## config.mk

```make
export PLATFORM = ihp-sg13g2
export DESIGN_NAME = run_sequencer
export DESIGN_NICKNAME = d
export VERILOG_FILES = /design/src/rtl/tb_ctrl_pkg.sv /design/src/rtl/phase_timer.sv /design/src/rtl/run_sequencer.sv
export SDC_FILE = /design/constraint.sdc
export NUM_CORES = 1
export LEC_CHECK = 0
export ABC_AREA = 0
export BUFFER_PORTS_ARGS = -buffer_cell sg13g2_buf_1
export CORE_UTILIZATION = 52
export CTS_BUF_LIST = sg13g2_buf_4 sg13g2_buf_8
export CTS_CLUSTER_SIZE = 5
export DETAILED_ROUTE_END_ITERATION = 10
export PLACE_DENSITY = 0.78
export SETUP_SLACK_MARGIN = 0.05
export SLEW_MARGIN = 20
export SYNTH_ARGS = -nofsm -noshare
export SYNTH_HDL_FRONTEND = slang
export SYNTH_SLANG_ARGS = --single-unit
```

## constraint.sdc

```tcl
create_clock -name clk -period 2.65 [get_ports clk]
set_input_delay 0 -clock clk [delete_from_list [all_inputs] [get_ports clk]]
set_output_delay 0 -clock clk [all_outputs]
set_load 0.05 [all_outputs]
```

## src/rtl/tb_ctrl_pkg.sv

```systemverilog
// ---------------------------------------------------------------------------
// tb_ctrl_pkg
//   Definitions shared by the run sequencer and the Avalon register file:
//   the sequencer state encoding, the verdict codes reported on o_status and
//   the bit positions of the core control word (reset / enable / freeze).
//   Keeping the control-word layout here means the register file and the
//   sequencer can never disagree on which bit drives which core input.
// ---------------------------------------------------------------------------
package tb_ctrl_pkg;

  // Sequencer phases, in the order a run walks through them.
  typedef enum logic [2:0] {
    IDLE   = 3'd0,
    CLEAR  = 3'd1,
    SETTLE = 3'd2,
    RUN    = 3'd3,
    DRAIN  = 3'd4,
    DONE   = 3'd5
  } state_t;

  // Verdict codes.
  localparam logic [1:0] ST_NONE  = 2'd0;
  localparam logic [1:0] ST_PASS  = 2'd1;
  localparam logic [1:0] ST_ERR   = 2'd2;
  localparam logic [1:0] ST_ABORT = 2'd3;  // timeout or software abort

  // Control-word bit positions.
  localparam int CTRL_RESET  = 0;
  localparam int CTRL_ENABLE = 1;
  localparam int CTRL_FREEZE = 2;
  localparam int CTRL_W      = 3;

  // Control word the core should see while the sequencer sits in state s.
  // Reset is held through IDLE and CLEAR, enable only in RUN, freeze only in
  // DONE; SETTLE and DRAIN leave the core out of reset but idle.
  function automatic logic [CTRL_W-1:0] ctrl_word(input state_t s);
    logic [CTRL_W-1:0] w;
    w = '0;
    case (s)
      IDLE, CLEAR: w[CTRL_RESET]  = 1'b1;
      RUN:         w[CTRL_ENABLE] = 1'b1;
      DONE:        w[CTRL_FREEZE] = 1'b1;
      default:     w = '0;
    endcase
    return w;
  endfunction

  // True for the phases in which a run is in progress.
  function automatic logic is_busy(input state_t s);
    return (s == CLEAR) || (s == SETTLE) || (s == RUN) || (s == DRAIN);
  endfunction

endpackage : tb_ctrl_pkg

```

## src/rtl/phase_timer.sv

```systemverilog
// ---------------------------------------------------------------------------
// phase_timer
//   Loadable down-counter with a zero flag. The sequencer loads it with
//   (phase length - 1) on the edge that enters a timed phase and leaves the
//   phase on the edge where zero is seen, so a load of N-1 gives a phase of
//   exactly N cycles. The counter parks at zero once it gets there.
//
// Ports
//   clk        system clock
//   reset      asynchronous, active-high reset (count returns to zero)
//   load       load load_value on the next edge (takes priority over count)
//   load_value value to load
//   zero       high while the registered count is zero
// ---------------------------------------------------------------------------
module phase_timer #(
  parameter int W = 16
) (
  input  logic         clk,
  input  logic         reset,
  input  logic         load,
  input  logic [W-1:0] load_value,
  output logic         zero
);

  logic [W-1:0] count_reg;

  always_ff @(posedge clk or posedge reset) begin
    if (reset) begin
      count_reg <= '0;
    end else if (load) begin
      count_reg <= load_value;
    end else if (count_reg != '0) begin
      count_reg <= count_reg - W'(1);
    end
  end

  assign zero = (count_reg == '0);

endmodule : phase_timer

```

## src/rtl/run_sequencer.sv

```systemverilog
// ---------------------------------------------------------------------------
// run_sequencer
//   Autonomous controller for one arithmetic test run on the testbench core.
//   Walks the core through CLEAR -> SETTLE -> RUN -> DRAIN -> DONE, stopping
//   the RUN phase when the data counter reaches the target, when the cycle
//   timeout expires, or when software aborts. Reports a verdict and the
//   number of cycles spent in RUN.
//
// Parameters
//   RESET_CYCLES  cycles the core is held in reset during CLEAR (>= 1)
//   CNT_W         width of target / timeout / core counters / run counter
//   DLY_W         width of the settle and drain delay fields
//
// Ports
//   clk, reset     clock; asynchronous active-high reset
//   i_start        one-cycle pulse, starts a run from IDLE or DONE
//   i_abort        terminates a run in progress (wins over i_start)
//   i_target       data points to run            (latched on start)
//   i_timeout      max RUN cycles, 0 = unlimited (latched on start)
//   i_settle       idle cycles before enable     (latched on start)
//   i_drain        cycles after enable drop      (latched on start)
//   i_data_ctr     core data counter  (synchronous to clk)
//   i_error_ctr    core error counter (synchronous to clk)
//   o_tb_reset / o_tb_enable / o_tb_freeze   core control lines
//   o_busy         high in CLEAR, SETTLE, RUN, DRAIN
//   o_done         high in DONE
//   o_status       0 none, 1 pass, 2 errors, 3 timeout/abort
//   o_run_cycles   cycles spent in RUN, saturating
//
//   All outputs come straight from registers. Outputs that depend only on
//   the phase are registered from the next-state value, so they change on
//   the same edge as the state itself.
// ---------------------------------------------------------------------------
module run_sequencer
  import tb_ctrl_pkg::*;
#(
  parameter int RESET_CYCLES = 4,
  parameter int CNT_W        = 32,
  parameter int DLY_W        = 16
) (
  input  logic             clk,
  input  logic             reset,
  input  logic             i_start,
  input  logic             i_abort,
  input  logic [CNT_W-1:0] i_target,
  input  logic [CNT_W-1:0] i_timeout,
  input  logic [DLY_W-1:0] i_settle,
  input  logic [DLY_W-1:0] i_drain,
  input  logic [CNT_W-1:0] i_data_ctr,
  input  logic [CNT_W-1:0] i_error_ctr,
  output logic             o_tb_reset,
  output logic             o_tb_enable,
  output logic             o_tb_freeze,
  output logic             o_busy,
  output logic             o_done,
  output logic [1:0]       o_status,
  output logic [CNT_W-1:0] o_run_cycles
);

  // One timer serves CLEAR, SETTLE and DRAIN, so it must be wide enough for
  // both the delay fields and the fixed reset length.
  localparam int CLR_W = $clog2(RESET_CYCLES + 1);
  localparam int TMR_W = (DLY_W > CLR_W) ? DLY_W : CLR_W;

  // -------------------------------------------------------------------------
  // State and registered outputs
  // -------------------------------------------------------------------------
  state_t            state_reg, state_next;
  logic [CTRL_W-1:0] ctrl_reg;
  logic              busy_reg;
  logic              done_reg;
  logic [1:0]        status_reg, status_next;
  logic [CNT_W-1:0]  run_cycles_reg;
  logic              timeout_flag_reg, timeout_flag_next;

  // Configuration captured on the accepted start edge.
  logic [CNT_W-1:0]  target_reg;
  logic [CNT_W-1:0]  timeout_reg;
  logic [DLY_W-1:0]  settle_reg;
  logic [DLY_W-1:0]  drain_reg;

  // Phase timer control.
  logic              tmr_load;
  logic [TMR_W-1:0]  tmr_value;
  logic              tmr_zero;

  // Decoded events.
  logic              start_ok;    // start accepted (abort has priority)
  logic              abort_now;   // abort taken this cycle
  logic              target_hit;
  logic              timeout_hit;
  logic              enter_clear;
  logic              enter_done;

  assign start_ok    = i_start && !i_abort;
  assign target_hit  = (i_data_ctr >= target_reg);
  assign timeout_hit = (timeout_reg != '0) &&
                       ((run_cycles_reg + CNT_W'(1)) == timeout_reg);

  // -------------------------------------------------------------------------
  // Next-state decode
  // -------------------------------------------------------------------------
  always_comb begin
    state_next        = state_reg;
    tmr_load          = 1'b0;
    tmr_value         = '0;
    abort_now         = 1'b0;
    timeout_flag_next = timeout_flag_reg;

    case (state_reg)
      IDLE, DONE: begin
        if (start_ok) begin
          state_next        = CLEAR;
          tmr_load          = 1'b1;
          tmr_value         = TMR_W'(RESET_CYCLES - 1);
          timeout_flag_next = 1'b0;
        end
      end

      CLEAR: begin
        if (i_abort) begin
          state_next = DONE;
          abort_now  = 1'b1;
        end else if (tmr_zero) begin
          if (settle_reg == '0) begin
            state_next = RUN;
          end else begin
            state_next = SETTLE;
            tmr_load   = 1'b1;
            tmr_value  = TMR_W'(settle_reg - DLY_W'(1));
          end
        end
      end

      SETTLE: begin
        if (i_abort) begin
          state_next = DONE;
          abort_now  = 1'b1;
        end else if (tmr_zero) begin
          state_next = RUN;
        end
      end

      RUN: begin
        if (i_abort) begin
          state_next = DONE;
          abort_now  = 1'b1;
        end else if (target_hit || timeout_hit) begin
          // Reaching the target in the same cycle as the timeout is a pass.
          timeout_flag_next = !target_hit;
          if (drain_reg == '0) begin
            state_next = DONE;
          end else begin
            state_next = DRAIN;
            tmr_load   = 1'b1;
            tmr_value  = TMR_W'(drain_reg - DLY_W'(1));
          end
        end
      end

      DRAIN: begin
        if (i_abort) begin
          state_next = DONE;
          abort_now  = 1'b1;
        end else if (tmr_zero) begin
          state_next = DONE;
        end
      end

      default: state_next = IDLE;
    endcase
  end

  assign enter_clear = (state_next == CLEAR) && (state_reg != CLEAR);
  assign enter_done  = (state_next == DONE)  && (state_reg != DONE);

  // Verdict is decided on the edge that enters DONE, using the error
  // counter as it stands at that moment.
  always_comb begin
    status_next = status_reg;
    if (enter_clear) begin
      status_next = ST_NONE;
    end else if (enter_done) begin
      if (abort_now || timeout_flag_next) begin
        status_next = ST_ABORT;
      end else if (i_error_ctr != '0) begin
        status_next = ST_ERR;
      end else begin
        status_next = ST_PASS;
      end
    end
  end

  // -------------------------------------------------------------------------
  // Sequencer registers
  // -------------------------------------------------------------------------
  always_ff @(posedge clk or posedge reset) begin
    if (reset) begin
      state_reg        <= IDLE;
      ctrl_reg         <= ctrl_word(IDLE);
      busy_reg         <= 1'b0;
      done_reg         <= 1'b0;
      status_reg       <= ST_NONE;
      run_cycles_reg   <= '0;
      timeout_flag_reg <= 1'b0;
      target_reg       <= '0;
      timeout_reg      <= '0;
      settle_reg       <= '0;
      drain_reg        <= '0;
    end else begin
      state_reg        <= state_next;
      ctrl_reg         <= ctrl_word(state_next);
      busy_reg         <= is_busy(state_next);
      done_reg         <= (state_next == DONE);
      status_reg       <= status_next;
      timeout_flag_reg <= timeout_flag_next;

      if (enter_clear) begin
        target_reg  <= i_target;
        timeout_reg <= i_timeout;
        settle_reg  <= i_settle;
        drain_reg   <= i_drain;
      end

      // Every cycle spent in RUN is counted, including the exit cycle.
      if (enter_clear) begin
        run_cycles_reg <= '0;
      end else if ((state_reg == RUN) && (run_cycles_reg != '1)) begin
        run_cycles_reg <= run_cycles_reg + CNT_W'(1);
      end
    end
  end

  // -------------------------------------------------------------------------
  // Shared phase timer
  // -------------------------------------------------------------------------
  phase_timer #(
    .W (TMR_W)
  ) u_phase_timer (
    .clk        (clk),
    .reset      (reset),
    .load       (tmr_load),
    .load_value (tmr_value),
    .zero       (tmr_zero)
  );

  // -------------------------------------------------------------------------
  // Outputs
  // -------------------------------------------------------------------------
  assign o_tb_reset   = ctrl_reg[CTRL_RESET];
  assign o_tb_enable  = ctrl_reg[CTRL_ENABLE];
  assign o_tb_freeze  = ctrl_reg[CTRL_FREEZE];
  assign o_busy       = busy_reg;
  assign o_done       = done_reg;
  assign o_status     = status_reg;
  assign o_run_cycles = run_cycles_reg;

endmodule : run_sequencer
```

==> results.md, run 1 <==
- Run status: finished with violations
- Failing checks: max-fanout violations
- Most used routing layer: Metal2
- Clk pwr share: 22.1%
- CP Capture Point: u_phase_timer.count_reg[13]
- Final #Nets: 1540
- Largest family of logic cells by synthesized area: simple AND/OR/NAND/NOR gates
- Hold depth: 5
- Pin count of the biggest net entering global routing: 17
- CP dominant cell by count: nand4_1
- Clock transition at path regs: 0.03 ns
- CP endpoint kind: register
- Worst EP arrival: 2.66 ns
- Final ANT Viol Nets: 0
- Crit path depth: 13
- Top delay family on crit path: simple AND/OR/NAND/NOR gates
- Flops & latches, synth: 154
- Drt pass-1 iters: 5
- Pwr Density: 446 nW/um^2
- Grt total ovfl: 0
- Total Routing Usage GR: 11.0%
- Pins Over Slew Limit: 0
- Post-synthesis cell type count: 33
- Starting Density: 53.1%
- Critical path buffers and inverters: 3
- RSZ-0062 raised after global routing: false
- Ys Warns: 1
- Drt wl/cell: 28.5 um
- Number of global-route vias before repair: 8551
- R2R cell count: 13
- Post-synthesis xor/xnor area fraction: 7.95%
- Final Non-Filler Cells: 1380
- Clock sinks: 154
- Area grow syn2layout: 24.9%
- Fin crit period: 2.47 ns
- Slowest stage cell, crit path: nand4_1
- Height of the die: 216 um
- R2R Path Start: o_run_cycles[3]
- Crit-path max FO: 7
- Slowest stage delay, CP: 0.30 ns
- Sequential share of power: 52.3%
- P_sw: 0.00241 W
- Post-Route Skew: 0.0119 ns
- Max IR drop VDD: 0.00590 V
- TAP cells: 0
- CTS tree: built
- Synth Instances: 1008
- Root buf cell: buf_8
- FF-to-FF End: u_phase_timer.count_reg[13]
- Overall via count from detail_route: 8680
- Mean post-synth cell area: 16.8 um^2
- Metal4 usage: 0.256%
- Fillcell total: 1544
- Clock Tree Buf Depth: 3
- Worst setup startpoint: o_run_cycles[3]
- Simple-Gate Fraction of Synth Area: 22.5%
- Required @ worst endpoint: 2.83 ns
- Share of layout cells above drive strength 1: 4.78%
- Vias per std cell: 6.29
- DP HPWL: 28900 um
- Final setup vio count: 0
- WS Path Type: reg2reg
- CP Cell Sequence: nand4_1 > buf_1 > nor4_1 > nand2b_1 > nand4_1 > nor4_1 > nand4_1 > nor4_2 > buf_2 > nor3_2 > or2_1 > buf_1 > mux2_1
- Reg-to-reg slack, setup: 0.18 ns
- Initial antenna violation count: 0
- DRT iter0 DRCs: 502
- Num CTS Buffers: 49
- MaxCap Viol Count: 0
- Synth area leaders: dfrbpq_1 44%, mux2_1 11%, xor2_1 4.2%, xnor2_1 3.8%, o21ai_1 3.5%
- Combinational share of power: 25.6%
- Pint: 0.00705 W
- Leakage: 821 nW
- Most common cell after layout, fill and taps aside: buf_1
- Final Hold Fails: 0
- # H-tree levels: 5
- Insertion delay of the later-clocked pin in the worst-skew pair: 0.31 ns
- Antenna fix cells: 0
- Core box area: 32000 um^2
- Gpl congestion: 0.537
- Syn Nets: 1172
- Drt total wl: 39300 um
- Metal2 usage: 27.8%
- Yosys top cell area share: 44.4%
- HP Class: in2reg
- Worst-margin pin slew: 0.515 ns
- Pins over their fanout limit: 1
- Sw frac: 25.5%
- Die area: 46500 um^2
- Sequential area share after synthesis: 44.4%
- Commonest cells after routing, fill and taps aside: 284 x buf_1, 154 x dfrbpq_1, 104 x mux2_1
- Die X: 216 um
- Metal3 Use GR: 16.9%
- Compound-Gate Fraction of Synth Area: 8.21%
- CP startpoint kind: register
- Mux contribution to synthesized area: 11.1%
- Placed cell count: 1216
- Slew HR: 79.5%
- Max Fclk: 404 MHz
- Io pins: 203
- Crit share post-route: 93.4%
- Synth area leader: dfrbpq_1
- Syn Std Cell Area: 17000 um^2
- Setup tns final: 0 ns
- First-pass GRT wire length: 59000 um
- Placement Rows: 47
- Remaining DRCs: 0
- Port buffer count: 202
-- metal layers --
layer	routed length, um	part of all wire (%)	up-vias
Metal3	17100	43	300
Metal5	17	0.043	-
Metal2	20500	52	3996
Metal1	-	-	4381
Metal4	1750	4.4	3
-- final cells by class --
cell class / instances / area, um^2 / area share [%]
Sequential cell: 154 / 7540 / 35.6
Timing Repair Buffer: 394 / 3800 / 17.9
Clock buffer: 49 / 1160 / 5.45
Multi-Input combinational cell: 741 / 8470 / 40.0
Inverter: 36 / 198 / 0.933
Clock inverter: 6 / 32.7 / 0.154
-- synth_stat cells --
cell type  count
and3_1         9
nor3_1        27
mux2_1       104
nand3b_1      13
dfrbpq_1     154
nand2b_1      48
a21oi_1       38
nand2_1       46
buf_2         15
buf_4          2
xor2_1        49
nor4_2         2
or4_1         11
inv_1         36
nor3_2         2
nor2_1        71
buf_1         50
or3_1          8
or2_1          9
nand3_1       38
a22oi_1       11
and4_1         9
a221oi_1      13
nor2_2         1
nor4_1        31
and2_1        12
nor2b_1       42
a21o_1        12
buf_8          9
buf_16         1
o21ai_1       65
xnor2_1       44
nand4_1       26
-- worst min path at each step --
| stage | start | endpoint | slack (ns) |
|---|---|---|---|
| floorplan | i_settle[0] | settle_reg[0] | 0.1 |
| global placement | i_target[18] | target_reg[18] | 0.16 |
| detailed placement | i_target[1] | target_reg[1] | 0.16 |
| CTS | i_error_ctr[11] | o_status[1] | 0.003 |
| global route | i_error_ctr[2] | o_status[1] | 0.03 |
| finish | i_error_ctr[4] | o_status[1] | 0.05 |
-- worst reg2reg max path: stages (launching register included) --
cell and delay [ns]:
dfrbpq_1 0.24, nand4_1 0.30, buf_1 0.17, nor4_1 0.20, nand2b_1 0.12, nand4_1 0.11, nor4_1 0.18, nand4_1 0.22
nor4_2 0.15, buf_2 0.13, nor3_2 0.05, or2_1 0.15, buf_1 0.17, mux2_1 0.17
-- power groups by stage --
stage	clock network [W]	registers (W)	logic, W
after global routing	0.00221	0.00504	0.00263
after global placement	0	0.00493	0.00224
final	0.00209	0.00495	0.00242
after floorplan	0	0.00481	0.00184
after detailed placement	0	0.00496	0.00228
after CTS	0.00210	0.00493	0.00239
-- repair_timing --
action / 4_1_cts / 5_1_grt
hold endpoints to repair: 99 / 0
endpoints found under the setup margin: 0 / 21
resized for setup: 0 / 4
setup buffers: 0 / 8
hold buffers: 101 / 0
-- logic make-up (layout without fill, tap and decap cells) --
group / count (synthesis) / count (layout)
simple gates: 405 / 405
flops: 154 / 154
compound gates: 139 / 139
buf+inv: 113 / 485
mux: 104 / 104
xor+xnor: 93 / 93
-- through the flow --
| stage | setup WS (ns) | util, % | hold slack (ns) | area (um^2) | power [W] |
|---|---|---|---|---|---|
| CTS | 0.0971 | 66.0 | 0.00270 | 21100 | 0.00942 |
| global route | 0.0312 | 66.3 | 0.0319 | 21200 | 0.00988 |
| detailed placement | 0.111 | 57.2 | 0.160 | 18300 | 0.00724 |
| global placement | 0.211 | 57.2 | 0.157 | 18300 | 0.00716 |
| floorplan | 0.371 | - | 0.0956 | 17000 | 0.00666 |
| finish | 0.175 | 66.3 | 0.0451 | 21200 | 0.00947 |
No activity file was read; power rests on OpenSTA's default activity.
==> inputs of run 2 (changes only) <==
- CORE_UTILIZATION: 52 -> 62
- PLACE_DENSITY: 0.78 -> 0.87
- clock period: 2.65 -> 2.9 ns (I/O delays scaled with it)
==> run 2 against run 1 <==
The flow still finishes with violations (max-fanout violations). First-iteration DRC count rose by 22%. Combinational power down 7%. Global-route usage increased by 2.5 points. Clock skew decreased by 0.0025 ns. Clock-buffer cell count unchanged. Fmax down 6.2%. Non-clock buffer count decreased by 18. Clock power is 8% lower. Final cell count down 1.3%. Critical path type unchanged. Critical endpoint is now u_phase_timer.count_reg[1].
==> results.md, run 2 (same netlist as run 1, synthesis figures left out) <==
- Total Routing Usage GR: 13.5%
- Num CTS Buffers: 49
- # H-tree levels: 5
- CP startpoint kind: register
- First-pass GRT wire length: 62200 um
- Clock sinks: 154
- Final Hold Fails: 0
- Area grow syn2layout: 23.7%
- Vias per std cell: 6.56
- PostCTS Resize Cnt: 0
- Crit-path max FO: 8
- RSZ-0062 raised after global routing: false
- Clock transition at path regs: 0.03 ns
- Clk pwr share: 22.1%
- P_sw: 0.00229 W
- Height of the die: 201 um
- Fin crit period: 2.64 ns
- Most common cell after layout, fill and taps aside: buf_1
- Setup tns final: 0 ns
- Worst-margin pin slew: 0.391 ns
- DRT iter0 DRCs: 612
- Pint: 0.00644 W
- Required @ worst endpoint: 3.08 ns
- Final #Nets: 1522
- Combinational share of power: 25.9%
- Final setup vio count: 0
- Final ANT Viol Nets: 0
- WS Path Type: reg2reg
- Max Fclk: 379 MHz
- DP HPWL: 28200 um
- Top delay family on crit path: simple AND/OR/NAND/NOR gates
- Starting Density: 63.3%
- Grt total ovfl: 0
- Placement Rows: 43
- Io pins: 203
- Slowest stage delay, CP: 0.28 ns
- CP endpoint kind: register
- Crit share post-route: 91.0%
- Post-Route Skew: 0.00946 ns
- TAP cells: 0
- Fin area: 21000 um^2
- Drt pass-1 iters: 5
- HP Class: in2reg
- Port buffer count: 202
- Pwr Density: 416 nW/um^2
- Pins Over Slew Limit: 0
- DP Area: 18200 um^2
- Fillcell total: 1031
- Number of global-route vias before repair: 8688
- Die X: 201 um
- Drt total wl: 40900 um
- Remaining DRCs: 0
- Leakage: 536 nW
- Max IR drop VDD: 0.00695 V
- Pins over their fanout limit: 1
- Pin count of the biggest net entering global routing: 17
- Run status: finished with violations
- Failing checks: max-fanout violations
- Overall via count from detail_route: 8941
- Gpl congestion: 0.538
- Core box area: 26800 um^2
- MaxCap Viol Count: 0
- Die area: 40200 um^2
- Share of layout cells above drive strength 1: 4.33%
- CP Cell Sequence: nand4_1 > buf_1 > nor4_1 > xnor2_1 > nand3_1 > nor4_1 > nand4_1 > nor4_2 > nor3_2 > or2_1 > buf_4 > mux2_1
- Slew HR: 84.4%
- Sw frac: 26.2%
- Drt wl/cell: 30.0 um
- Critical path buffers and inverters: 2
- Root buf cell: buf_8
- Sequential share of power: 52.0%
- Antenna fix cells: 0
- Slowest stage cell, crit path: nor4_1
- Clock Tree Buf Depth: 3
- Insertion delay of the later-clocked pin in the worst-skew pair: 0.31 ns
- Worst EP arrival: 2.82 ns
- CTS tree: built
- Commonest cells after routing, fill and taps aside: 275 x buf_1, 154 x dfrbpq_1, 104 x mux2_1
- Initial antenna violation count: 0
[run 2: layout make-up]
class / count / area [um^2] / area share, %
flip-flops and latches: 154 / 7540 / 35.9
inverters: 36 / 196 / 0.933
clock inverters: 6 / 32.7 / 0.156
multi-input cells: 741 / 8460 / 40.3
clock buffers: 49 / 1160 / 5.50
repair buffers: 376 / 3610 / 17.2
[run 2: path summary, 6_finish.rpt]
kind                       cells after the start            start  slack [ns]                         end
max                                           12  o_run_cycles[1]        0.26  u_phase_timer.count_reg[1]
min                                            5  i_error_ctr[18]        0.03                 o_status[1]
max reg2reg                                   12  o_run_cycles[1]        0.26  u_phase_timer.count_reg[1]
min reg2reg                                    2      o_status[1]        0.31                 o_status[1]
max in group asynchronous                      6            reset        1.85              timeout_reg[4]
min in group asynchronous                      2            reset        0.06            o_run_cycles[22]
[run 2: through the flow]
stage | hold WS (ns) | std cells | utilization [%] | total power, W | setup WS, ns
3_3_place_gp | 0.156 | 1210 | 67.9 | 0.00653 | 0.419
2_1_floorplan | 0.0956 | 1008 | - | 0.00610 | 0.0693
6_report | 0.0259 | 1362 | 78.2 | 0.00873 | 0.262
3_5_place_dp | 0.164 | 1210 | 67.9 | 0.00661 | 0.316
5_1_grt | 0.0156 | 1362 | 78.2 | 0.00911 | 0.0652
4_1_cts | 0.00591 | 1361 | 78.2 | 0.00861 | 0.283
[run 2: power by group through the flow]
stage	Sequential, W	Combinational (W)	Clock, W
floorplan	0.00442	0.00168	0
global placement	0.00450	0.00203	0
detailed placement	0.00452	0.00209	0
CTS	0.00452	0.00219	0.00191
global route	0.00462	0.00245	0.00204
finish	0.00454	0.00226	0.00193
[run 2: tightest hold or removal path, stage by stage]
cell and delay [ns]:
buf_1 0.05, nor4_1 0.03, nand4_1 0.07, nor2_1 0.04, a22oi_1 0.06
[run 2: per-layer routing]
| layer | GRT usage, % | wire [um] | vias up |
|---|---|---|---|
| Metal1 | - | - | 4340 |
| Metal2 | 36.0 | 21300 | 4148 |
| Metal3 | 18.9 | 16400 | 444 |
| Metal4 | 1.19 | 3150 | 9 |
| Metal5 | 0 | 60 | - |
[run 2: repair_timing]
item                       4_1_cts  5_1_grt
setup endpoints to repair        0       11
setup buffers                    0        1
hold buffers                    96        0
hold endpoints to repair        96        0
==> inputs of run 3 (changes only) <==
- ABC_AREA: 0 -> 1
- CORE_MARGIN: not set -> 22
- CORE_UTILIZATION: 62 -> 56
- PLACE_DENSITY: 0.87 -> 0.81
- clock period: 2.9 -> 2.65 ns (I/O delays scaled with it)
==> run 3 against run 2 <==
The flow finishes with violations (max-fanout violations, negative setup slack). Register-to-register slack got worse by 0.96 ns. Setup slack got worse by 0.96 ns. Clock power increased by 8%. Sequential power increased by 4%. Area after synthesis decreased by 11%. Die area increased by 7.5%. Combinational power about the same. Clock skew about the same. Via count decreased by 4.4%. Wire length decreased by 5.2%.
==> results.md, run 3 <==
- Metal3 WL post-DR: 15000 um
- WS Path Type: reg2reg
- Crit share post-route: 127%
- Drt wl/cell: 26.7 um
- Placed cell count: 1286
- Worst hold start: i_error_ctr[4]
- Sequential area share after synthesis: 50.2%
- CP startpoint kind: register
- Multi-input logic area: 6610 um^2
- CP endpoint kind: register
- DRT iter0 DRCs: 613
- Fin crit period: 3.35 ns
- Initial antenna violation count: 0
- Pins over their fanout limit: 1
- Top delay family on crit path: simple AND/OR/NAND/NOR gates
- Post-Route Skew: 0.00919 ns
- Height of the die: 208 um
- Root buf cell: buf_8
- Max Fclk: 298 MHz
- Metal4 usage: 0.937%
- Metal3 Use GR: 16.6%
- HP Class: in2reg
- Vias per std cell: 5.88
- R2R Path Start: o_run_cycles[1]
- Area grow syn2layout: 37.4%
- Die X: 208 um
- Synth Instances: 944
- Ys Warns: 1
- Die area: 43200 um^2
- Critical path buffers and inverters: 3
- Syn Nets: 1108
- Io pins: 203
- Fillcell total: 1027
- Share of layout cells above drive strength 1: 8.18%
- Synth cell count leaders: 154 x dfrbpq_1, 134 x inv_1, 114 x nor2_1
- Port buffer count: 202
- Final setup margin: -0.703 ns
- Num CTS Buffers: 49
- Worst setup startpoint: o_run_cycles[1]
- Remaining DRCs: 0
- Total Routing Usage GR: 12.0%
- RSZ-0062 raised after global routing: true
- MaxCap Viol Count: 0
- Max IR drop VDD: 0.0103 V
- Gpl congestion: 0.576
- Core box area: 26600 um^2
- Commonest cells after routing, fill and taps aside: 365 x buf_1, 152 x dfrbpq_1, 137 x inv_1
- Synth area leaders: dfrbpq_1 50%, mux2_1 6.9%, nor2_1 5.5%, inv_1 4.8%, xnor2_1 4.5%
- Most used DFF post-synth: dfrbpq_1
- Routed Metal2 length: 21000 um
- First-pass GRT wire length: 58800 um
- Required @ worst endpoint: 2.83 ns
- Drt pass-1 iters: 5
- Number of global-route vias before repair: 8458
- # H-tree levels: 5
- Antenna fix cells: 0
- Placement Rows: 43
- Starting Density: 56.5%
- CTS tree: built
- CP dominant cell by count: nor3_2
- Clock Tree Buf Depth: 3
- Final setup vio count: 57
- Syn Std Cell Area: 15000 um^2
- Yosys top cell area share: 50.2%
- Grt total ovfl: 0
- DP Area: 17600 um^2
- Clock sinks: 154
- Most common cell after layout, fill and taps aside: buf_1
- Insertion delay of the later-clocked pin in the worst-skew pair: 0.31 ns
- Final #Nets: 1615
- Overall via count from detail_route: 8550
- Slew HR: 81.4%
- Leakage: 549 nW
- Final Hold Fails: 0
- Metal2 usage: 32.4%
- Post-place setup slack: -0.608 ns
- Pin count of the biggest net entering global routing: 17
- Final ANT Viol Nets: 0
- Drt total wl: 38800 um
- Fin area: 20700 um^2
- Slowest stage cell, crit path: nand4_1
- Most used routing layer: Metal2
- Pwr Density: 437 nW/um^2
- Final Non-Filler Cells: 1455
- Register area: 7550 um^2
- Mean post-synth cell area: 15.9 um^2
- Run status: finished with violations
- Worst-margin pin slew: 0.466 ns
- Worst EP arrival: 3.53 ns
- TAP cells: 0
- Count leader, synth: dfrbpq_1
- Slowest stage delay, CP: 0.20 ns
- Pins Over Slew Limit: 0
- Clock transition at path regs: 0.03 ns
- Synth area leader: dfrbpq_1
- Flops & latches, synth: 154
- Failing checks: max-fanout violations, negative setup slack
- Metal4 wire len: 2680 um
- Crit-path max FO: 8
- Post-synthesis cell type count: 31
- DP HPWL: 26400 um
run 3: cell families (layout without fill, tap and decap cells):
logic type,after synthesis,in the layout,synth area share (%)
compound gates,165,165,10.8
xor+xnor,74,74,7.14
buf+inv,164,675,6.53
flops,154,154,50.2
mux,57,57,6.88
simple gates,330,330,18.5
run 3: through the flow:
step / hold WS (ns) / power (W) / setup TNS [ns] / util [%]
after CTS: 0.0576 / 0.00892 / -17.03 / 77.3
after detailed placement: 0.176 / 0.00671 / -17.31 / 66.2
after global routing: 0.0808 / 0.00942 / -39.54 / 77.7
final: 0.0700 / 0.00904 / -23.92 / 77.7
after floorplan: 0.111 / 0.00610 / -37.00 / -
after global placement: 0.174 / 0.00663 / -6.33 / 66.2
run 3: power by group:
| part | total, W | internal, W | switching [W] |
|---|---|---|---|
| registers | 0.00472 | 0.00431 | 0.000404 |
| clock network | 0.00209 | 0.00136 | 0.000728 |
| logic | 0.00224 | 0.00109 | 0.00115 |
| total | 0.00904 | 0.00676 | 0.00228 |
run 3: final timing paths:
check / slack [ns] / cells past startpoint / end
max in group asynchronous: 1.85 / 5 / settle_reg[9]
hold / removal: 0.07 / 7 / o_status[1]
min in group asynchronous: 0.17 / 3 / o_run_cycles[19]
setup reg to reg: -0.70 / 28 / u_phase_timer.count_reg[4]
setup / recovery: -0.70 / 28 / u_phase_timer.count_reg[4]
hold reg to reg: 0.30 / 2 / o_status[1]
run 3: worst reg2reg max path, delay by kind of cell, from the launching register on:
family          cells  stage delay, ns
buf+inv             3            0.36
simple gates       24            2.65
flops               1            0.19
compound gates      1            0.03
run 3: layout make-up:
type                    count  share of cell area, %
flip-flops and latches    154                   36.5
multi-input cells         626                   32.0
repair buffers            486                   22.2
clock buffers              49                   5.59
inverters                 134                   3.57
clock inverters             6                  0.158
run 3: metal layers:
metal | up-vias | part of all wire, %
Metal5 | - | 0.19
Metal4 | 8 | 6.9
Metal3 | 368 | 39
Metal2 | 3910 | 54
Metal1 | 4264 | -
run 3: what timing repair did:
| action | CTS | global route |
|---|---|---|
| setup buffers | 17 | 5 |
| hold buffers | 96 | 0 |
| endpoints found under the hold margin | 96 | 0 |
| endpoints found under the setup margin | 57 | 58 |
| pin swaps | 5 | 7 |
| gates resized for setup | 22 | 9 |
